File: src/rtl/fwd_hazard_unit_if.sv
// Decode/producer/EX-select bundle shared between the pipeline and the forwarding unit.
// The pipeline side is the master; the forwarding unit is the slave.
interface fwd_hazard_unit_if #(
  parameter int RN_W  = 5,
  parameter int NPORT = 2,
  parameter int NSTG  = 2,
  parameter int CNT_W = 16
);
  localparam int SEL_W = $clog2(NSTG + 1);

  logic                    hold;
  logic                    flush;
  logic [NPORT*RN_W-1:0]   dec_rn;
  logic [NPORT-1:0]        dec_rd;
  logic [NSTG*RN_W-1:0]    p_rn;
  logic [NSTG-1:0]         p_we;
  logic [NSTG-1:0]         p_ld;
  logic [NPORT*SEL_W-1:0]  ex_sel;
  logic                    stall;
  logic [CNT_W-1:0]        stall_cnt;

  modport master (
    output hold, flush, dec_rn, dec_rd, p_rn, p_we, p_ld,
    input  ex_sel, stall, stall_cnt
  );

  modport slave (
    input  hold, flush, dec_rn, dec_rd, p_rn, p_we, p_ld,
    output ex_sel, stall, stall_cnt
  );
endinterface

File: src/rtl/fwd_hazard_unit.sv
// Operand-forwarding select register and load-use interlock for the mips789 pipeline.
// Nearest matching producer wins; a load too close to EX stalls decode instead.
module fwd_hazard_unit #(
  parameter int RN_W   = 5,
  parameter int NPORT  = 2,
  parameter int NSTG   = 2,
  parameter int LD_LAT = 1,
  parameter int CNT_W  = 16,
  localparam int SEL_W = $clog2(NSTG + 1)
) (
  input  logic                clk,
  input  logic                rst,
  fwd_hazard_unit_if.slave    bus
);

  logic [NPORT*SEL_W-1:0] sel_nxt;
  logic [NPORT*SEL_W-1:0] ex_sel_d;
  logic [NPORT*SEL_W-1:0] ex_sel_q;
  logic [CNT_W-1:0]       stall_cnt_d;
  logic [CNT_W-1:0]       stall_cnt_q;
  logic                   stall;
  logic                   hit;

  // Only the winning (nearest) match per port is inspected for a load hazard.
  always_comb begin
    sel_nxt = '0;
    stall   = 1'b0;
    hit     = 1'b0;
    for (int i = 0; i < NPORT; i++) begin
      hit = 1'b0;
      for (int p = 0; p < NSTG; p++) begin
        if (!hit && bus.dec_rd[i] && bus.p_we[p] &&
            (bus.dec_rn[i*RN_W +: RN_W] != '0) &&
            (bus.p_rn[p*RN_W +: RN_W] == bus.dec_rn[i*RN_W +: RN_W])) begin
          hit                        = 1'b1;
          sel_nxt[i*SEL_W +: SEL_W]  = SEL_W'(p + 1);
          if (bus.p_ld[p] && (p < LD_LAT)) begin
            stall = 1'b1;
          end
        end
      end
    end
  end

  always_comb begin
    ex_sel_d    = sel_nxt;
    stall_cnt_d = stall_cnt_q;
    if (bus.hold) begin
      ex_sel_d = ex_sel_q;
    end else begin
      if (bus.flush || stall) begin
        ex_sel_d = '0;
      end
      if (stall && (stall_cnt_q != {CNT_W{1'b1}})) begin
        stall_cnt_d = stall_cnt_q + 1'b1;
      end
    end
  end

  always_ff @(posedge clk) begin
    if (!rst) begin
      ex_sel_q    <= '0;
      stall_cnt_q <= '0;
    end else begin
      ex_sel_q    <= ex_sel_d;
      stall_cnt_q <= stall_cnt_d;
    end
  end

  assign bus.ex_sel    = ex_sel_q;
  assign bus.stall     = stall;
  assign bus.stall_cnt = stall_cnt_q;

endmodule

File: src/flat_wrapper.sv
// flat-port wrapper written by rule: the top's interface ports become plain ports
module fwd_hazard_unit_flat 
#(
  parameter int RN_W   = 5,
  parameter int NPORT  = 2,
  parameter int NSTG   = 2,
  parameter int LD_LAT = 1,
  parameter int CNT_W  = 16,
  localparam int SEL_W = $clog2(NSTG + 1)
)
  (clk, rst, bus_hold, bus_flush, bus_dec_rn, bus_dec_rd, bus_p_rn, bus_p_we, bus_p_ld, bus_ex_sel, bus_stall, bus_stall_cnt);
  fwd_hazard_unit_if #(.RN_W(RN_W), .NPORT(NPORT), .NSTG(NSTG), .CNT_W(CNT_W)) bus_i ();
  input  logic clk;
  input  logic rst;
  input wire logic [$bits(bus_i.hold)-1:0] bus_hold;
  input wire logic [$bits(bus_i.flush)-1:0] bus_flush;
  input wire logic [$bits(bus_i.dec_rn)-1:0] bus_dec_rn;
  input wire logic [$bits(bus_i.dec_rd)-1:0] bus_dec_rd;
  input wire logic [$bits(bus_i.p_rn)-1:0] bus_p_rn;
  input wire logic [$bits(bus_i.p_we)-1:0] bus_p_we;
  input wire logic [$bits(bus_i.p_ld)-1:0] bus_p_ld;
  output wire logic [$bits(bus_i.ex_sel)-1:0] bus_ex_sel;
  output wire logic [$bits(bus_i.stall)-1:0] bus_stall;
  output wire logic [$bits(bus_i.stall_cnt)-1:0] bus_stall_cnt;
  assign bus_i.hold = bus_hold;
  assign bus_i.flush = bus_flush;
  assign bus_i.dec_rn = bus_dec_rn;
  assign bus_i.dec_rd = bus_dec_rd;
  assign bus_i.p_rn = bus_p_rn;
  assign bus_i.p_we = bus_p_we;
  assign bus_i.p_ld = bus_p_ld;
  assign bus_ex_sel = bus_i.ex_sel;
  assign bus_stall = bus_i.stall;
  assign bus_stall_cnt = bus_i.stall_cnt;
  fwd_hazard_unit #(.RN_W(RN_W), .NPORT(NPORT), .NSTG(NSTG), .LD_LAT(LD_LAT), .CNT_W(CNT_W)) u_core (.clk(clk), .rst(rst), .bus(bus_i));
endmodule
File: config.mk
export PLATFORM = asap7
export DESIGN_NAME = fwd_hazard_unit_flat
export DESIGN_NICKNAME = d
export VERILOG_FILES = /design/src/rtl/fwd_hazard_unit_if.sv /design/src/rtl/fwd_hazard_unit.sv /design/src/flat_wrapper.sv
export SDC_FILE = /design/constraint.sdc
export NUM_CORES = 1
export LEC_CHECK = 0
export ABC_AREA = 1
export BUFFER_PORTS_ARGS = -buffer_cell BUFx2_ASAP7_75t_R
export CAP_MARGIN = 10
export CORE_UTILIZATION = 62
export CORNER = BC
export CTS_BUF_LIST = BUFx8_ASAP7_75t_R
export DETAILED_ROUTE_END_ITERATION = 6
export PLACE_DENSITY = 0.95
export SYNTH_ARGS = -nofsm -noshare
export SYNTH_HDL_FRONTEND = slang
export SYNTH_SLANG_ARGS = --single-unit
File: constraint.sdc
# times in ps, capacitances in fF
create_clock -name clk -period 430 [get_ports clk]
set_input_delay 0 -clock clk [delete_from_list [all_inputs] [get_ports clk]]
set_output_delay 0 -clock clk [all_outputs]
set_load 10 [all_outputs]
Word-level counts from Yosys, hierarchy flattened --
Index checks and enable logic that the tools add are counted.
Word-level totals: logic and storage cells 41, memory bits (read-only) 0, output and inout port bits 21, memory bits (writable) 0, latch bits 0, bits in registers 20, memories 0
Operators by class: order comparisons 0, div/mod/pow operators 0, add/sub/neg operators 1, reductions and logical operators 21, shifts and indexed selects 0, equality and inequality tests 5, $mul 0, bitwise operators 1, multiplexer cells 11
Operators by type and width (count):
- $eq 5x5->1 | 4
- $add 16x1->16 const B | 1
- $ne 16x16->1 const B | 1
- $logic_and 1x1->1 | 15
- $reduce_bool 5->1 | 2
- $mux 1 | 8
- $mux 2 | 2
- $mux 4 | 1
- $logic_not 1->1 | 2
- $reduce_and 2->1 | 1
- $logic_or 1x1->1 | 1
- $not 1->1 | 1

Depth between registers and ports, before layout --
Gate-level depths: netlist of the first run.
word-level depth 11, mapped depth 12

Least setup slack after synthesis of the first run --
OpenSTA, ideal clock, no wires.
kind register to register, start register u_core.stall_cnt_q[12] (netlist: u_core.bus.stall_cnt[12]), end register u_core.stall_cnt_q[3] (netlist: u_core.bus.stall_cnt[3]), arrival time 212.7 ps, library setup time 11.7 ps, clock period less this slack 224.3 ps, buffers on the path 1, setup slack 205.7 ps, cell stages (with the launch flop) 10, cells stage by stage DFFHQNx1 -> INVx1 -> AND3x1 -> NAND3x2 -> NOR2x2 -> NAND2x2 -> INVx4 -> BUFx6f -> OAI21x1 -> AOI21x1
On the way: cells in the longest elaborated chain, start to end 3
RTL lines:
- start: declaration | RTL line fwd_hazard_unit.sv:20 | logic [CNT_W-1:0] stall_cnt_q;
- start signal: assignment | RTL line fwd_hazard_unit.sv:66 | stall_cnt_q <= stall_cnt_d;
- $ne 16x16->1 | RTL line fwd_hazard_unit.sv:54 | if (stall && (stall_cnt_q != {CNT_W{1'b1}})) begin
- $logic_and 1x1->1 | RTL line fwd_hazard_unit.sv:54
- $reduce_and 2->1 (no line)
No other way between the ends. A chain may end at the register's enable or synchronous reset.

Worst setup path in the final report of the first run --
start register u_core.stall_cnt_q[0] (netlist: u_core.bus.stall_cnt[0]), end register u_core.stall_cnt_q[12] (netlist: u_core.bus.stall_cnt[12])
On the way: cells in the longest elaborated chain, start to end 3
RTL lines:
- parallel branches: the longest is 3 deep, another holds $add 16x1->16
Parallel ways; which one is timed is not known.

==> summary.txt, run 1 <==
OUTCOME
----------------------------------------------------------------------------------
Run status ..........................................................    completed

GLOBAL ROUTE
----------------------------------------------------------------------------------
Overall Global Routing Usage ........................................       8.698%
Overall overflow remaining after global route .......................            0
Global-route wire length before repair ..............................       914 um
Pin count of the biggest net entering global routing ................           20
Number of global-route vias before repair ...........................         2223

STA
----------------------------------------------------------------------------------
Max Fclk ............................................................    3.869 GHz
Number of max-slew violations in the final report ...................            0
Setup repair after global routing missed its margin .................           no
Clk_skew ............................................................     1.844 ps
Min Tclk post-route .................................................     258.4 ps
Setup violation total in the final timing report ....................            0
Hold violation count in the final report ............................            0
Setup TNS ...........................................................         0 ps
Worst Tran Pin Value ................................................     166.3 ps
Final Cycle Share ...................................................       60.10%
Worst-case headroom to the max-slew limit ...........................       48.05%

FINISH
----------------------------------------------------------------------------------
Area added between synthesis and finish .............................       15.94%
Layout cell share with drive strength beyond 1 ......................       35.16%
Number of nets in the finished design ...............................          341
Non-filler cells, final .............................................          360
Number of filler instances in the final layout ......................          240
Diodes inserted .....................................................            0

ROUTING
----------------------------------------------------------------------------------
Detail-routed net length per standard cell ..........................     1.497 um
Average via count per standard cell .................................        6.122
Routed via count ....................................................         2204
Amount of wire on M3 after detailed routing .........................       280 um
Routed wl M4 ........................................................        41 um
Wire length on M2 ...................................................       190 um
Violation count after the first detailed-route iteration ............            8
Detailed-route wire length ..........................................       539 um
Remaining design rule violation count ...............................            0
First-pass iteration count of the detailed router ...................            4
Remaining number of nets flagged by the antenna check after routing .            0

CTS
----------------------------------------------------------------------------------
Clock network latency to the later pin of the worst-skew pair .......        35 ps
Clk pin slew, worst setup/hold paths ................................        13 ps
CTS sink cnt ........................................................           20
TritonCTS clock tree ................................................         done
Post-CTS Resized ....................................................            0
CTS buffer count ....................................................            3
Max clock buf depth .................................................            2
H-Tree Depth ........................................................            1
Post-CTS setup buffer count .........................................            0
Buffer cell driving the clock tree root .............................        BUFx8

PLACED DESIGN
----------------------------------------------------------------------------------
RD Place Congestion .................................................       0.5228
Sum of net half-perimeters after detailed placement .................       450 um
Placed cell count ...................................................          349
Number of I/O port buffers ..........................................           49

SYNTH
----------------------------------------------------------------------------------
Number of distinct library cells after synthesis ....................           31
Netlist Area Pre-Place ..............................................  31.20 sq um
Fraction of the yosys area taken by sequential cells ................       18.69%
Synthesized area per cell ........................................... 0.1205 sq um
Synthesized instance count ..........................................          259
Cell type contributing the most total cell area after synthesis .....     DFFHQNx1
Synth Register Bits .................................................           20
Leading post-synthesis cells by cell area ........................... DFFHQNx1, NAND2x1, NAND3x1
Post-Synthesis Net Count ............................................          289
Top cell type's share of synthesized area ...........................       18.69%
Yosys warning total .................................................            1

WORST HOLD PATH
----------------------------------------------------------------------------------
Class of the most critical hold timing path .........................    in -> reg

SETUP PATH
----------------------------------------------------------------------------------
Critical Path End Type ..............................................         flop
Crit start category .................................................         flop
Data arrival time of the critical path ..............................       287 ps
Req. time, crit path ................................................       459 ps
Critical Path Fanout Max ............................................           14
Type of the setup path with the least slack .........................   reg -> reg
Register-to-Register Setup Slack ....................................       172 ps

FLOORPLAN
----------------------------------------------------------------------------------
Die X ...............................................................     9.093 um
Ports ...............................................................           51
Die height ..........................................................     9.093 um
Number of placement rows ............................................           25
Area inside the core boundary .......................................  47.39 sq um
Full die area .......................................................  82.68 sq um
Initial standard-cell utilization of the core .......................       65.85%

PWR
----------------------------------------------------------------------------------
Leakage power .......................................................     23.33 nW
Post-layout total power .............................................    0.1728 mW
PD cells ............................................................ 4777 mW/mm^2
Largest voltage drop on the vdd net .................................      1722 uV

FLOW RUN
----------------------------------------------------------------------------------
Max capacitance violation total .....................................            0

per-stage QoR:
stage	worst slack, ps	hold slack (ps)	cell area [sq um]	utilization, %
6_report	171.6	1.574	36.17	76.34
3_3_place_gp	177.0	13.23	35.06	74.00
2_1_floorplan	205.7	-0.9339	31.20	-
5_1_grt	162.8	1.970	36.17	76.34
4_1_cts	174.9	1.148	36.17	76.34
3_5_place_dp	173.3	13.75	35.06	74.00
synthesized netlist by cell type, drive strengths merged:
library cell / number
XOR2: 13
OAI22: 1
AND5: 1
AOI21: 20
BUF: 9
INV: 41
AO21: 2
OR2: 1
NAND2: 46
OR4: 1
AND4: 2
NAND3: 20
XNOR2: 16
OAI21: 19
NOR3: 2
DFFHQN: 20
AND3: 6
AND2: 5
NOR2: 34
where the power goes:
group	switching (mW)	total (mW)	internal (mW)
clock network	0.0258	0.0587	0.0329
logic	0.0234	0.0436	0.0202
registers	0.000126	0.0704	0.0703
cell type report:
cell class              count  area (sq um)  share of cell area, %
well taps                  50         1.458                  4.031
clock inverters             1       0.07290                 0.2015
inverters                  41         1.997                  5.522
multi-input cells         189         22.21                  61.39
flip-flops and latches     20         5.832                  16.12
clock buffers               3        0.5249                  1.451
repair buffers             56         4.082                  11.29
flip-flops by register name, indices dropped and copies added (netlist names):
signal                count
u_core.bus.stall_cnt     16
u_core.bus.ex_sel         4
placed cells by master (no fill, tap or decap), types with 2 or more instances in the layout:
cell,Yosys,final
INVx2,9,9
INVx1,30,30
NAND3x1,19,19
XNOR2x2,13,13
NOR2x2,2,2
INVx3,1,2
DFFHQNx1,20,20
BUFx2,2,56
AND4x1,2,2
NAND2x2,4,4
BUFx8,0,3
AO21x1,2,2
NAND2x1,42,42
XOR2x1,2,2
XNOR2x1,3,3
AND3x1,6,6
XOR2x2,11,11
AND2x2,5,5
AOI21x1,20,20
OAI21x1,19,19
NOR2x1,32,32
path summary, 6_finish.rpt:
kind,start,to,cells past startpoint
hold reg to reg,u_core.bus.stall_cnt[15],u_core.bus.stall_cnt[15],1
hold / removal,rst,u_core.bus.stall_cnt[14],5
setup / recovery,u_core.bus.stall_cnt[0],u_core.bus.stall_cnt[12],9
setup reg to reg,u_core.bus.stall_cnt[0],u_core.bus.stall_cnt[12],9
worst max-delay path, stage by stage, from the launching register on:
cell	delay, ps
DFFHQNx1	53
NOR2x2	19
NAND2x2	21
NOR3x2	20
NAND3x2	17
NOR2x2	13
NAND2x2	39
INVx4	30
OAI21x1	20
AOI21x1	10
cells by family (layout without fill, tap and decap cells):
| group | after synthesis | after routing | synth area share (%) |
|---|---|---|---|
| XOR/XNOR | 29 | 29 | 15.14 |
| AND/OR/NAND/NOR | 118 | 118 | 40.42 |
| AO/OA/AOI/OAI | 42 | 42 | 15.61 |
| flip-flops | 20 | 20 | 18.69 |
| buffers and inverters | 50 | 101 | 10.14 |
routing by layer:
layer	vias up	GRT usage [%]	share of wire [%]
M1	900	-	-
M2	1175	17.11	35
M3	95	18.89	52
M4	34	2.534	7.6
M5	0	3.355	5.0
M6	0	0	0
M7	-	0	0
what timing repair did:
action,4_1_cts,5_1_grt
hold buffers,7,0
endpoints found under the hold margin,5,0
endpoints found under the setup margin,0,0
Power figures use the tool's default switching activity.
==> inputs of run 2 (changes only) <==
Settings changed: CORE_UTILIZATION 62 to 57, PLACE_DENSITY 0.95 to 0.91.
Clock period 430 ps to 249 ps, I/O delays scaled along.
==> run 2 against run 1 <==
Die area grew 6.8%. Global-route usage shrank 0.67 points. Utilization down 8.0 points. Largest cell class unchanged.
==> summary.txt, run 2 (synthesis results as in run 1) <==
PWR
----------------------------------------------------------------------------------
PD cells ............................................................ 8149 mW/mm^2   was 4777 mW/mm^2
Leakage power .......................................................     23.81 nW   was 23.33 nW
Largest voltage drop on the vdd net .................................      2733 uV   was 1722 uV
Psw .................................................................   0.08463 mW   was 0.04931 mW
Part of the power in registers ......................................        40.8%   about the same
Cell-internal power .................................................    0.2137 mW   was 0.1235 mW
Post-layout total power .............................................    0.2983 mW   was 0.1728 mW
Switching share of power ............................................       28.37%   was 28.54%
Combinational share of power ........................................        25.3%   was 25.2%
Clk pwr share .......................................................        33.9%   was 34.0%

CTS
----------------------------------------------------------------------------------
TritonCTS clock tree ................................................         done   unchanged
Clk pin slew, worst setup/hold paths ................................        13 ps   about the same
Post-CTS setup buffer count .........................................            0   unchanged
CTS buffer count ....................................................            3   unchanged
Buffer cell driving the clock tree root .............................        BUFx8   unchanged
Clock network latency to the later pin of the worst-skew pair .......        35 ps   about the same
H-Tree Depth ........................................................            1   unchanged
Max clock buf depth .................................................            2   unchanged
CTS sink cnt ........................................................           20   unchanged

FLOORPLAN
----------------------------------------------------------------------------------
Ports ...............................................................           51   unchanged
Number of placement rows ............................................           27   was 25
Die X ...............................................................     9.398 um   was 9.093 um
Area inside the core boundary .......................................  53.54 sq um   was 47.39 sq um
Initial standard-cell utilization of the core .......................       58.28%   was 65.85%
Die height ..........................................................     9.398 um   was 9.093 um
Full die area .......................................................  88.32 sq um   was 82.68 sq um

SETUP PATH
----------------------------------------------------------------------------------
Critical Path End ................................................... u_core.bus.stall_cnt[6]   was u_core.bus.stall_cnt[12]
Crit path launch .................................................... u_core.bus.stall_cnt[0]   unchanged
Critical Path Fanout Max ............................................           13   was 14
Register-to-Register Setup Slack ....................................        31 ps   was 172 ps
Crit start category .................................................         flop   unchanged
Reg-to-reg critical path endpoint ................................... u_core.bus.stall_cnt[6]   was u_core.bus.stall_cnt[12]
Critical Path End Type ..............................................         flop   unchanged
Count of cells along the worst register-to-register path ............            9   unchanged
Origin of the critical flop-to-flop path ............................ u_core.bus.stall_cnt[0]   unchanged
Req. time, crit path ................................................       272 ps   was 459 ps
Data arrival time of the critical path ..............................       241 ps   was 287 ps
Type of the setup path with the least slack .........................   reg -> reg   unchanged

GLOBAL ROUTE
----------------------------------------------------------------------------------
Pin count of the biggest net entering global routing ................           16   was 20
Number of global-route vias before repair ...........................         2218   was 2223
M4 global-route usage ...............................................       2.608%   was 2.534%
Global-route wire length before repair ..............................       917 um   was 914 um
GR M3 Demand/Resource ...............................................       17.03%   was 18.89%
Overall overflow remaining after global route .......................            0   unchanged
Peak-usage layer in the global routing report .......................           M3   unchanged
M2 GRT Util .........................................................       16.27%   was 17.11%
Overall Global Routing Usage ........................................       8.032%   was 8.698%

STA
----------------------------------------------------------------------------------
Setup repair after global routing missed its margin .................           no   unchanged
Min setup slack post-route ..........................................     31.18 ps   was 171.6 ps
Worst Tran Pin Value ................................................     92.11 ps   was 166.3 ps
Min Tclk post-route .................................................     217.8 ps   was 258.4 ps
Max Fclk ............................................................    4.591 GHz   was 3.869 GHz
Hold violation count in the final report ............................            0   unchanged
Worst-case headroom to the max-slew limit ...........................       71.21%   was 48.05%
Final Cycle Share ...................................................       87.48%   was 60.10%
Clk_skew ............................................................     1.763 ps   was 1.844 ps
Setup violation total in the final timing report ....................            0   unchanged
Number of max-slew violations in the final report ...................            0   unchanged
Setup TNS ...........................................................         0 ps   unchanged

FLOW RUN
----------------------------------------------------------------------------------
Max capacitance violation total .....................................            0   unchanged

ROUTING
----------------------------------------------------------------------------------
Violation count after the first detailed-route iteration ............           25   was 8
Average via count per standard cell .................................        6.054   was 6.122
First-pass iteration count of the detailed router ...................            3   was 4
Remaining number of nets flagged by the antenna check after routing .            0   unchanged
Routed via count ....................................................         2222   was 2204
Remaining design rule violation count ...............................            0   unchanged
Detailed-route wire length ..........................................       542 um   was 539 um
Detail-routed net length per standard cell ..........................     1.477 um   was 1.497 um

FINISH
----------------------------------------------------------------------------------
Number of filler instances in the final layout ......................          267   was 240
Area taken by flip-flops and latches ................................  5.832 sq um   unchanged
Area used by multi-input combinational logic ........................  22.21 sq um   unchanged
Max reg flops .......................................................           16   unchanged
Most common cell after layout, fill and taps aside ..................        BUFx2   unchanged
Number of nets in the finished design ...............................          344   was 341
Layout cell share with drive strength beyond 1 ......................       35.78%   was 35.16%
Area added between synthesis and finish .............................       17.34%   was 15.94%
Non-filler cells, final .............................................          367   was 360
Diodes inserted .....................................................            0   unchanged
Leading cell types in the layout, fill and taps excluded ............ BUFx2, NAND2x1, NOR2x1   unchanged

PLACED DESIGN
----------------------------------------------------------------------------------
Number of I/O port buffers ..........................................           49   unchanged
Sum of net half-perimeters after detailed placement .................     453.8 um   was 450 um
Worst setup slack after placement ...................................     32.14 ps   was 173.3 ps
RD Place Congestion .................................................       0.5153   was 0.5228
Placed cell count ...................................................          356   was 349

WORST HOLD PATH
----------------------------------------------------------------------------------
Class of the most critical hold timing path .........................    in -> reg   unchanged

OUTCOME
----------------------------------------------------------------------------------
Run status ..........................................................    completed   unchanged

==> run 2: cell count changes in the layout (fill, tap and decap cells not counted), sizes merged <==
cell / before / now
BUF: 59 / 62
==> run 2: how the worst min path moves through the flow <==
stage / start / slack [ps] / endpoint / depth (start not counted)
final: rst / 1 / u_core.bus.stall_cnt[14] / 5
after global routing: rst / 3 / u_core.bus.stall_cnt[14] / 5
after CTS: rst / 0.5 / u_core.bus.stall_cnt[14] / 5
after detailed placement: rst / 14 / u_core.bus.stall_cnt[14] / 3
after global placement: rst / 14 / u_core.bus.stall_cnt[14] / 3
after floorplan: rst / -0.9 / u_core.bus.stall_cnt[14] / 2
==> run 2: worst max-delay path, stage by stage (launching register included) <==
cell and delay (ps):
DFFHQNx1 52, NOR2x2 19, NAND2x2 21, NOR3x2 20, NAND3x2 17, NOR2x2 13
NAND2x2 15, BUFx6f 23, NAND3x1 11, AOI21x1 11
==> run 2: area by class of cell <==
type / instances / area share (%)
flip-flops and latches: 20 / 15.93
clock buffers: 3 / 1.434
well taps: 54 / 4.301
repair buffers: 59 / 12.03
inverters: 41 / 5.456
multi-input cells: 189 / 60.65
clock inverters: 1 / 0.1991
==> run 2: repair_timing <==
item / CTS / global route
hold endpoints to repair: 5 / 0
resized for setup: 0 / 0
hold buffers: 7 / 0
==> run 2: per-layer routing <==
layer | routed length (um) | vias to the layer above
M6 | 0 | 0
M5 | 24 | 0
M7 | 0 | -
M3 | 274 | 122
M2 | 186 | 1169
M1 | - | 903
M4 | 57 | 28
==> run 2: stage by stage <==
step	area (sq um)	hold slack (ps)	util, %
floorplan	31.20	-0.9339	-
global route	36.61	2.589	68.38
finish	36.61	1.282	68.38
CTS	36.61	0.5149	68.38
global placement	35.50	13.56	66.31
detailed placement	35.50	14.07	66.31
==> run 2: power groups by stage <==
stage	Combinational, mW	Sequential, mW	Clock (mW)
2_1_floorplan	0.0558	0.126	0
3_3_place_gp	0.0734	0.126	0
3_5_place_dp	0.0740	0.126	0
4_1_cts	0.0758	0.122	0.102
5_1_grt	0.0788	0.122	0.105
6_report	0.0756	0.122	0.101
==> inputs of run 3 (changes only) <==
Settings changed: PLACE_DENSITY 0.91 to 0.79.
==> run 3 against run 2 <==
Routed wire length down 2.2%. Critical path depth stayed put. Register-to-register slack got worse by 3 ps. Sequential share of layout area about the same. Die area did not move. Combinational power about the same. Non-clock buffer count up 1. Clock skew grew 0.089 ps. Flip-flop and latch count did not move.
==> summary.txt, run 3 (synthesis results as in run 1) <==
STA
----------------------------------------------------------------------------------
Min setup slack post-route ..........................................     27.88 ps   was 31.18 ps
Max Fclk ............................................................    4.522 GHz   was 4.591 GHz
Setup repair after global routing missed its margin .................           no   unchanged
Clk_skew ............................................................     1.852 ps   was 1.763 ps
Number of max-slew violations in the final report ...................            0   unchanged
Hold violation count in the final report ............................            0   unchanged
Final Cycle Share ...................................................       88.80%   was 87.48%
Setup TNS ...........................................................         0 ps   unchanged
Min Tclk post-route .................................................     221.1 ps   was 217.8 ps
Worst-case headroom to the max-slew limit ...........................       68.51%   was 71.21%
Setup violation total in the final timing report ....................            0   unchanged
Worst Tran Pin Value ................................................     100.8 ps   was 92.11 ps

WORST HOLD PATH
----------------------------------------------------------------------------------
Class of the most critical hold timing path .........................    in -> reg   unchanged

ROUTING
----------------------------------------------------------------------------------
Average via count per standard cell .................................        5.902   was 6.054
Violation count after the first detailed-route iteration ............           25   unchanged
Detail-routed net length per standard cell ..........................     1.440 um   was 1.477 um
Detailed-route wire length ..........................................       530 um   was 542 um
Routed via count ....................................................         2172   was 2222
First-pass iteration count of the detailed router ...................            3   unchanged
Remaining design rule violation count ...............................            0   unchanged
Remaining number of nets flagged by the antenna check after routing .            0   unchanged

SETUP PATH
----------------------------------------------------------------------------------
Count of cells along the worst register-to-register path ............            9   unchanged
Critical Path Fanout Max ............................................           14   was 13
Crit path launch .................................................... u_core.bus.stall_cnt[1]   was u_core.bus.stall_cnt[0]
Type of the setup path with the least slack .........................   reg -> reg   unchanged
Critical Path End ................................................... u_core.bus.stall_cnt[3]   was u_core.bus.stall_cnt[6]
Crit start category .................................................         flop   unchanged
Register-to-Register Setup Slack ....................................        28 ps   was 31 ps
Req. time, crit path ................................................       280 ps   was 272 ps
Critical Path End Type ..............................................         flop   unchanged
Origin of the critical flop-to-flop path ............................ u_core.bus.stall_cnt[1]   was u_core.bus.stall_cnt[0]
Data arrival time of the critical path ..............................       252 ps   was 241 ps
Reg-to-reg critical path endpoint ................................... u_core.bus.stall_cnt[3]   was u_core.bus.stall_cnt[6]

GLOBAL ROUTE
----------------------------------------------------------------------------------
Pin count of the biggest net entering global routing ................           16   unchanged
M2 GRT Util .........................................................       15.31%   was 16.27%
Global-route wire length before repair ..............................       906 um   was 917 um
Number of global-route vias before repair ...........................         2219   was 2218
Overall Global Routing Usage ........................................       7.852%   was 8.032%
Overall overflow remaining after global route .......................            0   unchanged
GR M3 Demand/Resource ...............................................       16.85%   was 17.03%
Peak-usage layer in the global routing report .......................           M3   unchanged
M4 global-route usage ...............................................       2.655%   was 2.608%

FLOORPLAN
----------------------------------------------------------------------------------
Full die area .......................................................  88.32 sq um   unchanged
Number of placement rows ............................................           27   unchanged
Die height ..........................................................     9.398 um   unchanged
Initial standard-cell utilization of the core .......................       58.28%   unchanged
Ports ...............................................................           51   unchanged
Area inside the core boundary .......................................  53.54 sq um   unchanged
Die X ...............................................................     9.398 um   unchanged

FINISH
----------------------------------------------------------------------------------
Leading cell types in the layout, fill and taps excluded ............ BUFx2, NAND2x1, NOR2x1   unchanged
Max reg flops .......................................................           16   unchanged
Number of nets in the finished design ...............................          345   was 344
Most common cell after layout, fill and taps aside ..................        BUFx2   unchanged
Diodes inserted .....................................................            0   unchanged
Layout cell share with drive strength beyond 1 ......................       35.99%   was 35.78%
Area added between synthesis and finish .............................       17.62%   was 17.34%

CTS
----------------------------------------------------------------------------------
H-Tree Depth ........................................................            1   unchanged
Buffer cell driving the clock tree root .............................        BUFx8   unchanged
Post-CTS setup buffer count .........................................            0   unchanged
CTS buffer count ....................................................            3   unchanged
TritonCTS clock tree ................................................         done   unchanged
Max clock buf depth .................................................            2   unchanged
Clock network latency to the later pin of the worst-skew pair .......        35 ps   about the same
CTS sink cnt ........................................................           20   unchanged
Clk pin slew, worst setup/hold paths ................................        13 ps   about the same

PWR
----------------------------------------------------------------------------------
Largest voltage drop on the vdd net .................................      2488 uV   was 2733 uV
PD cells ............................................................ 8117 mW/mm^2   was 8149 mW/mm^2
Leakage power .......................................................     23.96 nW   was 23.81 nW

PLACED DESIGN
----------------------------------------------------------------------------------
Number of I/O port buffers ..........................................           49   unchanged
RD Place Congestion .................................................       0.5219   was 0.5153
Worst setup slack after placement ...................................     22.93 ps   was 32.14 ps
Sum of net half-perimeters after detailed placement .................       448 um   was 453.8 um

FLOW RUN
----------------------------------------------------------------------------------
Max capacitance violation total .....................................            0   unchanged

OUTCOME
----------------------------------------------------------------------------------
Run status ..........................................................    completed   unchanged

[run 3: cell count changes in the layout (fill, tap and decap cells not counted)]
cell | previous run | this run
BUFx3 | 2 | 3
[run 3: layer usage]
metal	routed length (um)	vias up
M1	-	907
M2	184	1153
M3	275	88
M4	46	24
M5	23	0
M6	0	0
M7	0	-
[run 3: worst max-delay path: stages, from the launching register on]
cell and delay (ps):
DFFHQNx1 49, NOR2x2 16, NAND2x2 20, NOR3x2 20, NAND3x2 17, NOR2x2 13
NAND2x2 25, INVx4 24, OAI21x1 18, AOI21x1 10
[run 3: worst min-delay path by stage]
stage / start / to / cells past startpoint
after global routing: rst / u_core.bus.stall_cnt[14] / 5
after detailed placement: rst / u_core.bus.stall_cnt[14] / 3
after floorplan: rst / u_core.bus.stall_cnt[14] / 2
final: rst / u_core.bus.stall_cnt[14] / 5
after global placement: rst / u_core.bus.stall_cnt[14] / 3
after CTS: rst / u_core.bus.stall_cnt[14] / 5
[run 3: power by group]
group          switching, mW  leakage, nW  internal [mW]
Sequential          0.000166         3.30          0.121
Combinational         0.0403         20.2         0.0355
Clock                 0.0436        0.506         0.0568
[run 3: cell type report]
| type | instances | area (sq um) |
|---|---|---|
| clock buffers | 3 | 0.5249 |
| clock inverters | 1 | 0.07290 |
| fillers | 312 | 16.84 |
| inverters | 41 | 1.997 |
| multi-input cells | 189 | 22.21 |
| flip-flops and latches | 20 | 5.832 |
| well taps | 54 | 1.575 |
| repair buffers | 60 | 4.491 |
[run 3: through the flow]
step	std cells	instance area, sq um	hold WS [ps]	power, mW	utilization (%)
finish	368	36.70	0.4768	0.2979	68.55
detailed placement	357	35.59	14.61	0.1999	66.48
global route	368	36.70	1.691	0.3047	68.55
CTS	368	36.70	0.3929	0.2993	68.55
floorplan	259	31.20	-0.9339	0.1814	-
global placement	357	35.59	13.66	0.1992	66.48
[run 3: timing repair]
item                      4_1_cts  5_1_grt
hold buffers                    7        0
hold endpoints to repair        5        0
resized for setup               0        0
